## src/rtl/muldiv_unit.sv

```systemverilog
// Iterative RV32M multiply/divide unit: shift-add multiply and restoring divide,
// one bit per cycle, fixed 33-cycle start-to-done latency for every op.
module muldiv_unit #(
    parameter int unsigned XLEN = 32,
    parameter int unsigned ITER = 32
) (
    input  logic            clk,
    input  logic            reset,
    input  logic            start,
    input  logic [2:0]      op,
    input  logic [XLEN-1:0] a,
    input  logic [XLEN-1:0] b,
    input  logic            flush,
    output logic            ready,
    output logic            busy,
    output logic            done,
    output logic [XLEN-1:0] result
);

    localparam int unsigned CNT_W = $clog2(ITER);
    localparam int unsigned DW    = 2 * XLEN;

    localparam logic [1:0] S_IDLE = 2'd0;
    localparam logic [1:0] S_CALC = 2'd1;
    localparam logic [1:0] S_DONE = 2'd2;

    logic [1:0]       state_q, state_d;
    logic [CNT_W-1:0] cnt_q, cnt_d;
    logic [2:0]       op_q, op_d;
    logic [XLEN-1:0]  hi_q, hi_d;
    logic [XLEN-1:0]  lo_q, lo_d;
    logic [XLEN-1:0]  opnd_q, opnd_d;
    logic             neg_q, neg_d;
    logic [XLEN-1:0]  result_q, result_d;
    logic             ready_q, busy_q, done_q;

    // Operand pre-processing: signedness per funct3, then magnitudes
    logic            a_sgn_c, b_sgn_c, a_neg_c, b_neg_c;
    logic [XLEN-1:0] mag_a_c, mag_b_c;

    assign a_sgn_c = (op == 3'b000) || (op == 3'b001) || (op == 3'b010) ||
                     (op == 3'b100) || (op == 3'b110);
    assign b_sgn_c = (op == 3'b000) || (op == 3'b001) ||
                     (op == 3'b100) || (op == 3'b110);
    assign a_neg_c = a_sgn_c && a[XLEN-1];
    assign b_neg_c = b_sgn_c && b[XLEN-1];
    assign mag_a_c = a_neg_c ? (XLEN'(0) - a) : a;
    assign mag_b_c = b_neg_c ? (XLEN'(0) - b) : b;

    // One iteration: hi/lo hold {partial product, multiplier} or {remainder, dividend/quotient}
    logic            is_div_c;
    logic [XLEN:0]   mul_sum_c;
    logic [XLEN:0]   div_shift_c;
    logic            div_ok_c;
    logic [XLEN-1:0] div_sub_c;
    logic [XLEN-1:0] hi_it_c, lo_it_c;

    assign is_div_c    = op_q[2];
    assign mul_sum_c   = {1'b0, hi_q} + (lo_q[0] ? {1'b0, opnd_q} : (XLEN+1)'(0));
    assign div_shift_c = {hi_q, lo_q[XLEN-1]};
    assign div_ok_c    = (div_shift_c >= {1'b0, opnd_q});
    assign div_sub_c   = div_shift_c[XLEN-1:0] - opnd_q;
    assign hi_it_c     = is_div_c ? (div_ok_c ? div_sub_c : div_shift_c[XLEN-1:0])
                                  : mul_sum_c[XLEN:1];
    assign lo_it_c     = is_div_c ? {lo_q[XLEN-2:0], div_ok_c}
                                  : {mul_sum_c[0], lo_q[XLEN-1:1]};

    // Sign fix-up of the final product / quotient / remainder
    logic [DW-1:0]   prod_c, prod_s_c;
    logic [XLEN-1:0] quot_s_c, rem_s_c, final_c;

    assign prod_c   = {hi_it_c, lo_it_c};
    assign prod_s_c = neg_q ? (DW'(0) - prod_c) : prod_c;
    assign quot_s_c = neg_q ? (XLEN'(0) - lo_it_c) : lo_it_c;
    assign rem_s_c  = neg_q ? (XLEN'(0) - hi_it_c) : hi_it_c;

    always_comb begin
        final_c = prod_s_c[XLEN-1:0];
        case (op_q)
            3'b000:                 final_c = prod_s_c[XLEN-1:0];
            3'b001, 3'b010, 3'b011: final_c = prod_s_c[DW-1:XLEN];
            3'b100, 3'b101:         final_c = quot_s_c;
            default:                final_c = rem_s_c;
        endcase
    end

    // Next-state and datapath update
    always_comb begin
        logic accept;
        state_d  = state_q;
        cnt_d    = cnt_q;
        op_d     = op_q;
        hi_d     = hi_q;
        lo_d     = lo_q;
        opnd_d   = opnd_q;
        neg_d    = neg_q;
        result_d = result_q;
        accept   = 1'b0;

        case (state_q)
            S_IDLE: begin
                accept = start && !flush;
            end
            S_CALC: begin
                if (flush) begin
                    state_d = S_IDLE;
                end else begin
                    hi_d  = hi_it_c;
                    lo_d  = lo_it_c;
                    cnt_d = cnt_q + CNT_W'(1);
                    if (cnt_q == CNT_W'(ITER - 1)) begin
                        state_d  = S_DONE;
                        result_d = final_c;
                    end
                end
            end
            S_DONE: begin
                accept  = start && !flush;
                state_d = S_IDLE;
            end
            default: state_d = S_IDLE;
        endcase

        if (accept) begin
            state_d = S_CALC;
            cnt_d   = '0;
            op_d    = op;
            hi_d    = '0;
            if (op[2]) begin
                lo_d   = mag_a_c;
                opnd_d = mag_b_c;
                // Quotient of a divide-by-zero stays all-ones; remainder follows the dividend
                neg_d  = op[1] ? a_neg_c : ((a_neg_c ^ b_neg_c) && (b != '0));
            end else begin
                lo_d   = mag_b_c;
                opnd_d = mag_a_c;
                neg_d  = a_neg_c ^ b_neg_c;
            end
        end
    end

    always_ff @(posedge clk) begin
        if (reset) begin
            state_q  <= S_IDLE;
            cnt_q    <= '0;
            op_q     <= '0;
            hi_q     <= '0;
            lo_q     <= '0;
            opnd_q   <= '0;
            neg_q    <= 1'b0;
            result_q <= '0;
            ready_q  <= 1'b1;
            busy_q   <= 1'b0;
            done_q   <= 1'b0;
        end else begin
            state_q  <= state_d;
            cnt_q    <= cnt_d;
            op_q     <= op_d;
            hi_q     <= hi_d;
            lo_q     <= lo_d;
            opnd_q   <= opnd_d;
            neg_q    <= neg_d;
            result_q <= result_d;
            ready_q  <= (state_d != S_CALC);
            busy_q   <= (state_d == S_CALC);
            done_q   <= (state_d == S_DONE);
        end
    end

    assign ready  = ready_q;
    assign busy   = busy_q;
    assign done   = done_q;
    assign result = result_q;

endmodule

```

## config.mk

```make
export PLATFORM = asap7
export DESIGN_NAME = muldiv_unit
export DESIGN_NICKNAME = d
export VERILOG_FILES = /design/src/rtl/muldiv_unit.sv
export SDC_FILE = /design/constraint.sdc
export NUM_CORES = 1
export LEC_CHECK = 0
export BUFFER_PORTS_ARGS = -buffer_cell BUFx2_ASAP7_75t_R
export CORE_MARGIN = 0.75
export CORE_UTILIZATION = 65
export CORNER = BC
export CTS_CLUSTER_DIAMETER = 40
export DETAILED_ROUTE_END_ITERATION = 8
export PLACE_DENSITY = 0.9
export SYNTH_ARGS = -nofsm -noshare
export SYNTH_HDL_FRONTEND = slang
export SYNTH_SLANG_ARGS = --single-unit
```

## constraint.sdc

```tcl
# times in ps, capacitances in fF
create_clock -name clk -period 1768 [get_ports clk]
set_clock_uncertainty 20 [all_clocks]
set_input_delay 176.8 -clock clk [delete_from_list [all_inputs] [get_ports clk]]
set_output_delay 176.8 -clock clk [all_outputs]
set_load 10 [all_outputs]
```

After elaboration in Yosys (flattened, before gate mapping)
Cells that the tools add are included.
{ "word_totals": {"output_inout_bits": 35, "regBits": 142} }
{ "classes": {"magnitude_cmp": 1, "muxes": 22, "bitwise": 2, "eq_ne": 16, "add_sub_neg": 8, "reduce_logical": 23} }
{ "ops": {"columns": ["operator", "n"], "rows": [
  ["two-way mux 32 bit", 13],
  ["subtractor 1 x 32 -> 32 bit, first input constant", 4],
  ["one-hot mux 32 bit (3 select lines)", 1],
  ["two-way mux 64 bit", 1],
  ["subtractor 1 x 64 -> 64 bit, first input constant", 1],
  ["adder 32 x 32 -> 33 bit", 1],
  [">= comparator 33 x 32 -> 1 bit", 1],
  ["nonzero test 32 bit", 1],
  ["subtractor 32 bit", 1],
  ["== test 3 bit, second input constant", 4],
  ["== test 3 x 2 -> 1 bit, second input constant", 3],
  ["== test 3 x 1 -> 1 bit, second input constant", 2],
  ["zero test 3 bit", 2],
  ["logical OR 1 bit", 6],
  ["two-way mux 2 bit", 3],
  ["OR reduction 2 bit", 3],
  ["adder 5 x 1 -> 5 bit, second input constant", 1],
  ["== test 5 bit, second input constant", 1],
  ["== test 2 x 1 -> 1 bit, second input constant", 2],
  ["== test 2 bit, second input constant", 2],
  ["logical AND 1 bit", 4],
  ["inequality test 2 x 1 -> 1 bit, second input constant", 2],
  ["one-hot mux 2 bit (2 select lines)", 1],
  ["AND reduction 2 bit", 2],
  ["8 further kinds", 10]
]} }

Longest topological paths before layout
Gate-level depths: netlist of run 1.
{ "depth": {"depth_word": 10, "mapped_depth": 23, "depth_no_buf": 16} }

Worst setup path before layout of run 1
OpenSTA, ideal clock, no wires.
{ "synth_path": {"kind": "register to register", "start": "register lo_q[0]", "end": "register result_q[25], in the netlist result[25]", "path_stages_with_launch": 24, "synth_period_minus_slack_ps": 613.3, "t_arrival_ps": 578.0, "required_time_ps": 1732.7, "n_path_buf": 7, "slack_ps": 1154.7, "cell_sequence": "DFFHQNx1 > BUFx2 > BUFx2 > BUFx2 > BUFx2 > BUFx2 > BUFx2 > OR2x2 > FAx1 > INVx1 > OA31x2 > AND4x1 > OA31x2 > XNOR2x2 > OA221x2 > OA211x2 > BUFx2 > AND4x1 > AND3x1 > AO21x1 > OA211x2 > XOR2x2 > AO221x1 > OA211x2"} }
{ "synth_between": {"elab_chain_len": 6} }
{ "synth_rtl": {"columns": ["element", "line", "source"], "rows": [
  ["start, declared", "31", "logic [XLEN-1:0] lo_q, lo_d;"],
  ["start signal, assigned", "160", "lo_q <= lo_d;"],
  ["two-way mux 32 bit", "59", "assign mul_sum_c = {1'b0, hi_q} + (lo_q[0] ? {1'b0, opnd_q} : (XLEN+1)'(0));"],
  ["adder 32 x 32 -> 33 bit", "59", null],
  ["two-way mux 32 bit (on tied branches)", "65, 63", null],
  ["subtractor 1 x 64 -> 64 bit or subtractor 1 x 32 -> 32 bit (tied branches)", "73, 75", null],
  ["two-way mux 64 bit or two-way mux 32 bit (tied branches)", "73, 75", null],
  ["one-hot mux 32 bit (3 select lines) (*)", "79", "case (op_q)"],
  ["end signal, assigned", "163", "result_q <= result_d;"],
  ["end, declared", "34", "logic [XLEN-1:0] result_q, result_d;"]
]} }
Mark *: on every way between the ends. The rest lies on a longest branch, timed or not.
A chain may end at the register's enable or synchronous reset.

Final worst setup path of run 1
{ "layout_path": {"start": "register opnd_q[17]", "end": "register result_q[29], in the netlist result[29]"} }
{ "layout_between": {"elab_chain_len": 6} }
{ "layout_rtl": {"columns": ["element", "line", "source"], "rows": [
  ["start, declared", "32", "logic [XLEN-1:0] opnd_q, opnd_d;"],
  ["start signal, assigned", "161", "opnd_q <= opnd_d;"],
  ["two-way mux 32 bit (tied with other cells)", "59", null],
  ["adder 32 x 32 -> 33 bit or two-way mux 32 bit (tied branches)", "59, 63", null],
  ["two-way mux 32 bit", "63", "assign hi_it_c = is_div_c ? (div_ok_c ? div_sub_c : div_shift_c[XLEN-1:0])"],
  ["subtractor 1 x 64 -> 64 bit or subtractor 1 x 32 -> 32 bit (tied branches)", "73, 75", null],
  ["two-way mux 64 bit or two-way mux 32 bit (tied branches)", "73, 75", null],
  ["one-hot mux 32 bit (3 select lines) (*)", "79", null]
]} }
Marked as above.

==> results.md, run 1 <==
- Status: complete, no violations
- M3 Resource Use GR: 35.4%
- #FFs+latches synth: 140
- Hold Startpoint: result[6]$_SDFFE_PP0P_
- Worst skew pair latency: 72 ps
- Fill count: 2017
- Period utilization: 35.4%
- Critical path arrival: 672 ps
- Global-route M2 utilization: 39.9%
- Clk Tree Root Cell: BUFx4
- CTS Buf Count: 17
- Final worst slack: 1143 ps
- Crit path launch type: register
- Sequential Power Share: 27.4%
- Worst Hold Class: register to register
- Area of the multi-input gates: 224 um2
- Post-synthesis cell type count: 52
- Primary FF master, synth: DFFHQNx1
- Grt total ovfl: 0
- Inst Count DP: 2496
- Max Freq: 1600 MHz
- Vias: 24700
- RSZ-0062 raised after global routing: false
- Row count: 77
- Vias in the first global route: 21300
- First-pass iteration count of the detailed router: 5
- Maximum vdd drop: 1.01 mV
- Clock transition at path regs: 13 ps
- Buffers on Ports: 105
- Synthesis-to-layout area growth: 1.39%
- Post-cts hold buffer count: 0
- Place WS: 1143 ps
- Routed len/inst: 3.08 um
- Period minus WS final: 625 ps
- Sequential Area: 40.9 um2
- Sw Share: 38.8%
- Fin. max-slew vios: 0
- Psw: 208 uW
- # nets final: 2434
- Share of cells above drive strength 1: 41.7%
- First-pass GRT wire length: 11500 um
- Slew @ Worst Pin: 290 ps
- DR iter-0 viols: 879
- GRT Util Overall: 17.8%
- Gr busiest metal: M2
- Setup tns final: 0 ps
- WS Path Type: register to register
- N_diodes: 0
- PD cells: 1850 mW/mm2
- Finished Layout Cells: 2528
- Starting Density: 65.6%
- Synth warnings: 1
- Combinational Power Share: 47.0%
- Overall power: 536 uW
- ANT nets after route: 0
- Htree depth: 4
- Post_cts resized: 0
- Post-CTS setup buffers: 0
- Pint: 328 uW
- Synth Net Count: 2499
- FFs w/ async S/R, synth: 0%
- Fin. Hold Viols: 0
- # Max-Cap Violations: 0
- Die Height: 22.5 um
- Clock Sinks: 140
- Worst Setup SP: opnd_q[17]$_SDFFE_PP0P_
- Syn Area/Cell: 0.118 um2
- TritonCTS clock tree: built
- Io pins: 106
- Drt total wl: 7780 um
- Max FO, Critical Path: 32
- Syn Inst Count: 2426
- Final Setup Violations: 0
- Post-Syn Area: 286 um2
- Die Wd: 22.5 um
- Core Area: 436 um2
- CP Capture Type: register
- DRC: 0
- Reg-to-reg startpoint: opnd_q[17]$_SDFFE_PP0P_
- Post-DR vias/cell: 9.78
- Die area: 505 um2
- Leakage Power: 0.204 uW
- Relative slew slack: 9.43%
- Longest Clk Path Bufs: 2
- Clock power share: 25.6%
- Placer Congestion: 0.667
- Worst Path Required: 1815 ps
- GR Util M4: 6.10%
- Largest net degree at the start of global routing: 83
- Sequential area share after synthesis: 14.3%
- Final HPWL DP: 5920 um
cells in the mapped netlist, types with 48 or more instances:
| cell | instances | area, um2 |
|---|---|---|
| AO221x1 | 64 | 9.33 |
| OR2x2 | 78 | 6.82 |
| DFFHQNx1 | 140 | 40.8 |
| AO21x1 | 216 | 18.9 |
| AND2x2 | 171 | 15.0 |
| NOR2x1 | 98 | 8.57 |
| OA21x2 | 107 | 10.9 |
| NAND2x1 | 150 | 13.1 |
| AND4x1 | 48 | 4.90 |
| XNOR2x2 | 178 | 28.5 |
| BUFx2 | 176 | 12.8 |
| OR3x1 | 105 | 9.19 |
| OA211x2 | 119 | 13.9 |
| XOR2x2 | 59 | 9.46 |
| AND3x1 | 103 | 9.01 |
| AOI21x1 | 52 | 6.07 |
| INVx1 | 140 | 6.12 |
worst max-delay path: stages (launching register included):
cell and delay (ps):
DFFHQNx1 81, XNOR2x2 39, AND4x1 29, AND4x1 28
AND5x1 37, NOR2x1 79, NAND2x1 87, AO211x2 51
AND4x1 24, AND5x1 34, OA211x2 24, XNOR2x2 25
AO221x1 21, OA211x2 26
power by group through the flow:
stage	sequential [uW]	clock, uW	combinational, uW
6_report	147	137	252
3_5_place_dp	150	0	245
4_1_cts	146	136	246
2_1_floorplan	136	0	233
5_1_grt	147	140	256
3_3_place_gp	150	0	242
metal layers:
| layer | up-vias | wire length [um] |
|---|---|---|
| M1 | 8751 | - |
| M5 | 14 | 356 |
| M4 | 314 | 1440 |
| M6 | 2 | 5 |
| M2 | 12900 | 2290 |
| M3 | 2760 | 3690 |
| M7 | - | 1 |
flip-flops by register name, summed over array words and instances, names as in the netlist:
name / cells
ready: 1
state_q: 2
opnd_q: 32
neg_q: 1
result: 32
lo_q: 32
cnt_q: 5
op_q: 3
hi_q: 32
layout by cell type, fill, tap and decap left out, drive strengths merged, types with 8 or more instances in the layout:
cell type,synthesis,routed
AND2,172,172
AND3,104,104
AND4,50,50
AND5,21,21
AO21,216,216
AO211,16,16
AO22,29,29
AO221,64,64
AO31,21,21
AO32,31,31
AOI21,52,52
AOI211,39,39
AOI22,9,9
AOI221,15,15
BUF,199,136
DFFHQN,140,140
INV,141,150
MAJ,24,24
NAND2,150,150
NOR2,98,98
NOR3,16,16
OA21,107,107
OA211,119,119
OA22,17,17
OA31,17,17
OAI21,32,32
OAI22,8,8
OR2,78,78
OR3,107,107
OR4,42,42
OR5,23,23
XNOR2,181,181
XOR2,60,60
metrics by stage:
step | hold slack, ps | cell area [um2] | utilization (%)
after detailed placement | 20.5 | 284 | 65.1
after floorplan | 19.0 | 286 | -
after global routing | 22.7 | 290 | 66.5
final | 21.0 | 290 | 66.5
after CTS | 21.2 | 290 | 66.5
after global placement | 20.4 | 284 | 65.1
cell families after synthesis:
family | Yosys count | synth area share (%)
simple gates | 866 | 28.1
compound gates | 813 | 35.3
buf+inv | 340 | 7.48
xor+xnor | 241 | 13.5
flops | 140 | 14.3
fa+ha+maj | 26 | 1.24
path summary, 6_finish.rpt:
check                                               end  slack [ps]  depth (start not counted)
worst max-delay path            result[29]$_SDFFE_PP0P_        1143                         13
worst min-delay path             result[6]$_SDFFE_PP0P_          21                          1
worst max register to register  result[29]$_SDFFE_PP0P_        1143                         13
worst min register to register   result[6]$_SDFFE_PP0P_          21                          1
area by class of cell:
cell class | count | share of cell area, %
clock inverters | 11 | 0.548
multi-input cells | 1946 | 77.2
clock buffers | 21 | 1.54
flip-flops and latches | 140 | 14.1
well taps | 154 | 1.55
repair buffers | 115 | 2.94
inverters | 141 | 2.14
Note: power is estimated with default switching activity, not from simulation.
==> inputs of run 2 (changes only) <==
--- a/config.mk
+++ b/config.mk
@@ -7,11 +7,11 @@
 export LEC_CHECK = 0
 export BUFFER_PORTS_ARGS = -buffer_cell BUFx2_ASAP7_75t_R
 export CORE_MARGIN = 0.75
-export CORE_UTILIZATION = 65
+export CORE_UTILIZATION = 63
 export CORNER = BC
 export CTS_CLUSTER_DIAMETER = 40
 export DETAILED_ROUTE_END_ITERATION = 8
-export PLACE_DENSITY = 0.9
+export PLACE_DENSITY = 0.88
 export SYNTH_ARGS = -nofsm -noshare
 export SYNTH_HDL_FRONTEND = slang
 export SYNTH_SLANG_ARGS = --single-unit
==> constraint.sdc (replaced) <==
# times in ps, capacitances in fF
create_clock -name clk -period 650 [get_ports clk]
set_clock_uncertainty 20 [all_clocks]
set_input_delay 65 -clock clk [delete_from_list [all_inputs] [get_ports clk]]
set_output_delay 65 -clock clk [all_outputs]
set_load 10 [all_outputs]
==> run 2 against run 1 <==
Compared with the run above:
- flip-flop and latch count unchanged
- utilization fell by 1.0 points
- register-to-register slack got worse by 1100 ps
- maximum frequency grew 4.3%
- sequential share of layout area shrank 0.18 points
- combinational power rose to 2.8 times the previous value
- final cell count increased by 0.87%
- first-iteration DRC count decreased by 0.11%
- critical path depth is 2 higher
- hold slack worse by 14 ps
- die area up 3.0%
- critical path type unchanged
==> results.md, run 2 (synthesis gave the netlist of run 1 again) <==
- Status: complete, no violations
- Crit path launch type: register
- CTS Buf Count: 17 (unchanged)
- First-pass GRT wire length: 11700 um (+2.0%)
- First-pass iteration count of the detailed router: 5 (unchanged)
- Critical path arrival: 630 ps (-41 ps)
- Starting Density: 63.8% (-1.8 points)
- Fin. Hold Viols: 0 (unchanged)
- Relative slew slack: 24.8% (+15 points)
- Synthesis-to-layout area growth: 2.68%
- Core Area: 448 um2 (+2.9%)
- # Max-Cap Violations: 0 (unchanged)
- Post_cts resized: 0 (unchanged)
- RSZ-0062 raised after global routing: false
- CP Capture Type: register
- Vias: 25100 (+1.5%)
- Clock transition at path regs: 10 ps (-3 ps)
- Io pins: 106 (unchanged)
- Psw: 574 uW (+180%)
- Worst skew pair latency: 64 ps (-8 ps)
- Setup tns final: 0 ps (unchanged)
- Worst path bufs/invs: 1 (+1)
- Fin. max-slew vios: 0 (unchanged)
- Clock power share: 30.0% (+4.4 points)
- TritonCTS clock tree: built
- Inst Count DP: 2518 (+0.88%)
- Routed len/inst: 3.12 um (+1.5%)
- Placer Congestion: 0.674 (+1.0%)
- Slowest stage cell on the critical path: DFFHQNx3
- Grt total ovfl: 0 (unchanged)
- Finished Layout Cells: 2550 (+0.87%)
- Sequential Power Share: 24.6% (-2.8 points)
- Crit path cell chain: BUFx6f -> OR2x2 -> XNOR2x2 -> OA31x2 -> OR2x2 -> AO221x1 -> AND2x2 -> XNOR2x2 -> AOI221x1 -> AND3x1 -> AND5x1 -> AO31x2 -> AND3x1 -> OA31x2 -> OA22x2
- Post-cts hold buffer count: 0 (unchanged)
- Pint: 986 uW (+200%)
- Worst Hold Class: input port to register
- Post-DR vias/cell: 9.84 (+0.61%)
- Die area: 520 um2 (+3.0%)
- Worst path top cell family by delay: simple AND/OR/NAND/NOR gates
- Sw Share: 36.8% (-2.0 points)
- Drt total wl: 7970 um (+2.4%)
- Longest Clk Path Bufs: 2 (unchanged)
- N_diodes: 0 (unchanged)
- Vias in the first global route: 21200 (-0.22%)
- Clk Tree Root Cell: BUFx8
- Slew @ Worst Pin: 241 ps (-49.0 ps)
- Worst Setup SP: lo_q[0]$_SDFFE_PP0P_
- Row count: 78 (+1.3%)
- Period minus WS final: 599 ps (-25.6 ps)
- Final HPWL DP: 6140 um (+3.7%)
- Final Setup Violations: 0 (unchanged)
- Htree depth: 4 (unchanged)
- PD cells: 5320 mW/mm2 (+190%)
- Post-CTS setup buffers: 0 (unchanged)
- Worst Path Required: 681 ps (-1134 ps)
- DR iter-0 viols: 878 (-0.11%)
- Max FO, Critical Path: 76 (+140%)
- Leakage Power: 0.209 uW (+2.4%)
- Hold Startpoint: op[0]
- Commonest non-fill, non-tap cell in the layout: AO21x1
- GRT Util Overall: 18.0% (+0.25 points)
- Die Height: 22.8 um (+1.5%)
- Combinational Power Share: 45.4% (-1.6 points)
- Period utilization: 92.2% (+57 points)
- Share of cells above drive strength 1: 42.2% (+0.49 points)
- Reg-to-reg startpoint: lo_q[0]$_SDFFE_PP0P_
- CP max stage delay: 76 ps (-11 ps)
- # nets final: 2454 (+0.82%)
- ANT nets after route: 0 (unchanged)
- R2R setup slack: 51 ps (-1092 ps)
- Buffers on Ports: 105 (unchanged)
- Max Freq: 1670 MHz (+4.3%)
- Largest net degree at the start of global routing: 103 (+24%)
- DRC: 0 (unchanged)
- Clock Sinks: 140 (unchanged)
- WS Path Type: register to register
- Die Wd: 22.8 um (+1.5%)
- Maximum vdd drop: 3.35 mV (+230%)
- Most frequent cells in the layout: 216 x AO21x1, 178 x XNOR2x2, 171 x AND2x2, 150 x NAND2x1, 139 x INVx1
## run 2: cell count changes in the layout (fill, tap and decap cells not counted), sizes merged
cell	change
INV	-1
BUF	+22
CKINVDC	-1
## run 2: final cells by class
type,count,area [um2]
clock buffer,23,6.56
clock inverter,9,1.08
fill,2107,155
inverter,141,6.20
multi-input combinational,1946,224
sequential,140,40.9
tap,156,4.55
timing repair buffer,135,10.6
## run 2: layer usage
metal | wire length, um | share of wire, % | vias up | GRT usage (%)
M7 | 0 | 0 | - | 0
M6 | 13 | 0.16 | 0 | 0
M5 | 356 | 4.5 | 12 | 5.00
M4 | 1540 | 19 | 345 | 6.48
M3 | 3730 | 47 | 2932 | 35.4
M2 | 2330 | 29 | 13000 | 41.1
M1 | - | - | 8790 | -
## run 2: stage by stage
step	hold slack [ps]	util (%)	instance area (um2)	total power [uW]	worst slack (ps)
2_1_floorplan	19.0	-	286	1000	36.7
3_3_place_gp	20.4	63.8	286	1070	98.6
3_5_place_dp	20.3	63.8	286	1080	89.9
4_1_cts	3.83	65.5	293	1540	85.2
5_1_grt	4.67	65.5	293	1590	60.0
6_report	7.51	65.5	293	1560	50.6
## run 2: path summary, 6_finish.rpt
| check | end | cells after the start |
|---|---|---|
| max | result[30]$_SDFFE_PP0P_ | 15 |
| min | op_q[0]$_SDFFE_PP0P_ | 2 |
| max reg2reg | result[30]$_SDFFE_PP0P_ | 15 |
| min reg2reg | result[8]$_SDFFE_PP0P_ | 1 |
## run 2: power by group through the flow
stage          Sequential (uW)  Combinational, uW  Clock (uW)
2_1_floorplan              369                633           0
3_3_place_gp               391                683           0
3_5_place_dp               392                690           0
4_1_cts                    383                692         467
5_1_grt                    384                722         479
6_report                   384                709         468
==> inputs of run 3 (changes only) <==
--- a/config.mk
+++ b/config.mk
@@ -7,11 +7,12 @@
 export LEC_CHECK = 0
 export BUFFER_PORTS_ARGS = -buffer_cell BUFx2_ASAP7_75t_R
 export CORE_MARGIN = 0.75
-export CORE_UTILIZATION = 63
+export CORE_UTILIZATION = 64
 export CORNER = BC
+export CTS_BUF_LIST = BUFx4_ASAP7_75t_R BUFx8_ASAP7_75t_R
 export CTS_CLUSTER_DIAMETER = 40
 export DETAILED_ROUTE_END_ITERATION = 8
-export PLACE_DENSITY = 0.88
+export PLACE_DENSITY = 0.89
 export SYNTH_ARGS = -nofsm -noshare
 export SYNTH_HDL_FRONTEND = slang
 export SYNTH_SLANG_ARGS = --single-unit
==> run 3 against run 2 <==
Compared with the run above:
- non-clock buffer count rose by 5
- setup slack worse by 1.1 ps
- hold slack better by 0.43 ps
- critical endpoint is now result[25]$_SDFFE_PP0P_
- via count decreased by 1.0%
- sequential power shrank 1%
- final area decreased by 0.88%
- flip-flop and latch count did not move
- first-iteration DRC count grew 9.2%
- utilization down 0.078 points
- global-route usage decreased by 0.47 points
- combinational power about the same
- register-to-register slack about the same
==> results.md, run 3 (synthesis gave the netlist of run 1 again) <==
- Cell count of the worst reg-to-reg path: 16 (+1)
- Period utilization: 92.4% (+0.17 points)
- Worst Setup EP: result[25]$_SDFFE_PP0P_
- Io pins: 106 (unchanged)
- Final HPWL DP: 6010 um (-2.0%)
- Inst Count DP: 2522 (+0.16%)
- Most frequent cells in the layout: 216 x AO21x1, 178 x XNOR2x2, 171 x AND2x2, 150 x NAND2x1, 139 x INVx1
- Worst skew pair latency: 64 ps (about the same)
- Placer Congestion: 0.697 (+3.3%)
- Die Height: 22.6 um (-0.73%)
- Period minus WS final: 600 ps (+1.09 ps)
- Post_cts resized: 0 (unchanged)
- Buffers on Ports: 105 (unchanged)
- # nets final: 2459 (+0.20%)
- Max FO, Critical Path: 81 (+6.6%)
- WL M2: 2300 um (-1.2%)
- M3 WL: 3730 um (about the same)
- DR iter-0 viols: 959 (+9.2%)
- WS Path Type: register to register
- Fin. Hold Viols: 0 (unchanged)
- Largest net degree at the start of global routing: 103 (unchanged)
- N_diodes: 0 (unchanged)
- Row count: 78 (unchanged)
- Reg-to-reg startpoint: lo_q[0]$_SDFFE_PP0P_
- Setup tns final: 0 ps (unchanged)
- DRC: 0 (unchanged)
- Starting Density: 64.3% (+0.49 points)
- Status: complete, no violations
- Share of cells above drive strength 1: 42.3% (+0.12 points)
- Worst Hold Class: input port to register
- First-pass GRT wire length: 11500 um (-2.2%)
- CTS Buf Count: 17 (unchanged)
- CP Capture Type: register
- Die area: 512 um2 (-1.5%)
- Critical path arrival: 633 ps (+2 ps)
- Final Setup Violations: 0 (unchanged)
- Longest Clk Path Bufs: 2 (unchanged)
- Commonest non-fill, non-tap cell in the layout: AO21x1
- GRT Util Overall: 17.6% (-0.47 points)
- Core Area: 445 um2 (-0.76%)
- ANT nets after route: 0 (unchanged)
- Routed len/inst: 3.04 um (-2.6%)
- Die Wd: 22.6 um (-0.73%)
- Max Freq: 1670 MHz (-0.18%)
- # Max-Cap Violations: 0 (unchanged)
- Synthesis-to-layout area growth: 1.78%
- Post-DR vias/cell: 9.72 (-1.2%)
- First-pass iteration count of the detailed router: 5 (unchanged)
- Fin. max-slew vios: 0 (unchanged)
- Maximum vdd drop: 2.78 mV (-17%)
- RSZ-0062 raised after global routing: false
- Finished Layout Cells: 2555 (+0.20%)
- Worst Setup SP: lo_q[0]$_SDFFE_PP0P_
- Vias in the first global route: 20900 (-1.4%)
- Clk Tree Root Cell: BUFx4
- Vias: 24800 (-1.0%)
- Htree depth: 4 (unchanged)
- R2R setup slack: 50 ps (about the same)
- Clock transition at path regs: 14 ps (+4 ps)
- Leakage Power: 0.205 uW (-1.5%)
- Fill count: 2083 (-1.1%)
- Drt total wl: 7770 um (-2.4%)
- Clock Sinks: 140 (unchanged)
- Crit Reg-Reg Endpoint: result[25]$_SDFFE_PP0P_
- Crit path launch type: register
- Worst Path Required: 682 ps (about the same)
- Relative slew slack: 18.1% (-6.6 points)
- PD cells: 4740 mW/mm2 (-11%)
- Grt total ovfl: 0 (unchanged)
- Slew @ Worst Pin: 262 ps (+21.2 ps)
- TritonCTS clock tree: built
- Detail Route M4 WL: 1430 um (-6.8%)
run 3: cell types whose count changed in the layout (fill, tap and decap cells not counted), moves of 2 or more:
cell          change
BUFx16f          -16
BUFx24            -2
BUFx3             +6
BUFx4f            -2
BUFx6f            -2
BUFx8            +15
CKINVDCx6p67      +2
INVx4             +5
run 3: timing repair:
item | 4_1_cts | 5_1_grt
hold buffers | 1 | 0
setup buffers | 0 | 0
endpoints found under the hold margin | 4 | 0
run 3: final cells by class:
| class | count | area, um2 | share of cell area [%] |
|---|---|---|---|
| Multi-Input combinational cell | 1946 | 224 | 76.9 |
| Sequential cell | 140 | 40.9 | 14.1 |
| Timing Repair Buffer | 140 | 10.9 | 3.74 |
| Inverter | 141 | 6.20 | 2.13 |
| Tap cell | 156 | 4.55 | 1.56 |
| Clock buffer | 17 | 2.90 | 0.998 |
| Clock inverter | 15 | 1.85 | 0.637 |
run 3: metal layers:
layer  GRT usage [%]  part of all wire [%]
M7                 0                     0
M6                 0                  0.13
M5              4.13                   3.9
M4              6.35                    18
M3              35.5                    48
M2              39.4                    30
run 3: worst min-delay path by stage:
stage | startpoint | endpoint | slack, ps | cells past startpoint
2_1_floorplan | result[0]$_SDFFE_PP0P_ | result[0]$_SDFFE_PP0P_ | 19 | 1
3_3_place_gp | result[0]$_SDFFE_PP0P_ | result[0]$_SDFFE_PP0P_ | 20 | 1
3_5_place_dp | result[0]$_SDFFE_PP0P_ | result[0]$_SDFFE_PP0P_ | 20 | 1
4_1_cts | op[1] | op_q[1]$_SDFFE_PP0P_ | 5 | 2
5_1_grt | op[1] | op_q[1]$_SDFFE_PP0P_ | 6 | 2
6_report | op[1] | op_q[1]$_SDFFE_PP0P_ | 8 | 2
run 3: power by group:
part / internal [uW] / switching [uW] / total (uW) / leakage, uW
Sequential: 347 / 33.0 / 380 / 0.0230
Combinational: 341 / 369 / 710 / 0.179
Clock: 132 / 156 / 288 / 0.00361
Total: 820 / 558 / 1380 / 0.205
run 3: worst max-delay path, stage by stage (launching register included):
cell,delay (ps)
DFFHQNx3,51
BUFx6f,22
INVx1,57
BUFx3,39
AO32x1,33
OR4x1,29
AO31x2,19
AND3x1,22
OR2x2,21
AO33x2,28
OR3x1,43
AND4x1,22
AO21x1,22
OA211x2,31
XOR2x2,25
AO221x1,19
OA211x2,20
run 3: through the flow:
step	worst slack (ps)	util (%)	cell area (um2)	power [uW]	hold slack, ps
6_report	49.5	65.4	291	1380	7.94
5_1_grt	42.2	65.4	291	1400	5.89
4_1_cts	87.8	65.4	291	1360	5.09
3_5_place_dp	88.3	64.3	286	1080	20.3
3_3_place_gp	90.5	64.3	286	1070	20.4
2_1_floorplan	36.7	-	286	1000	19.0
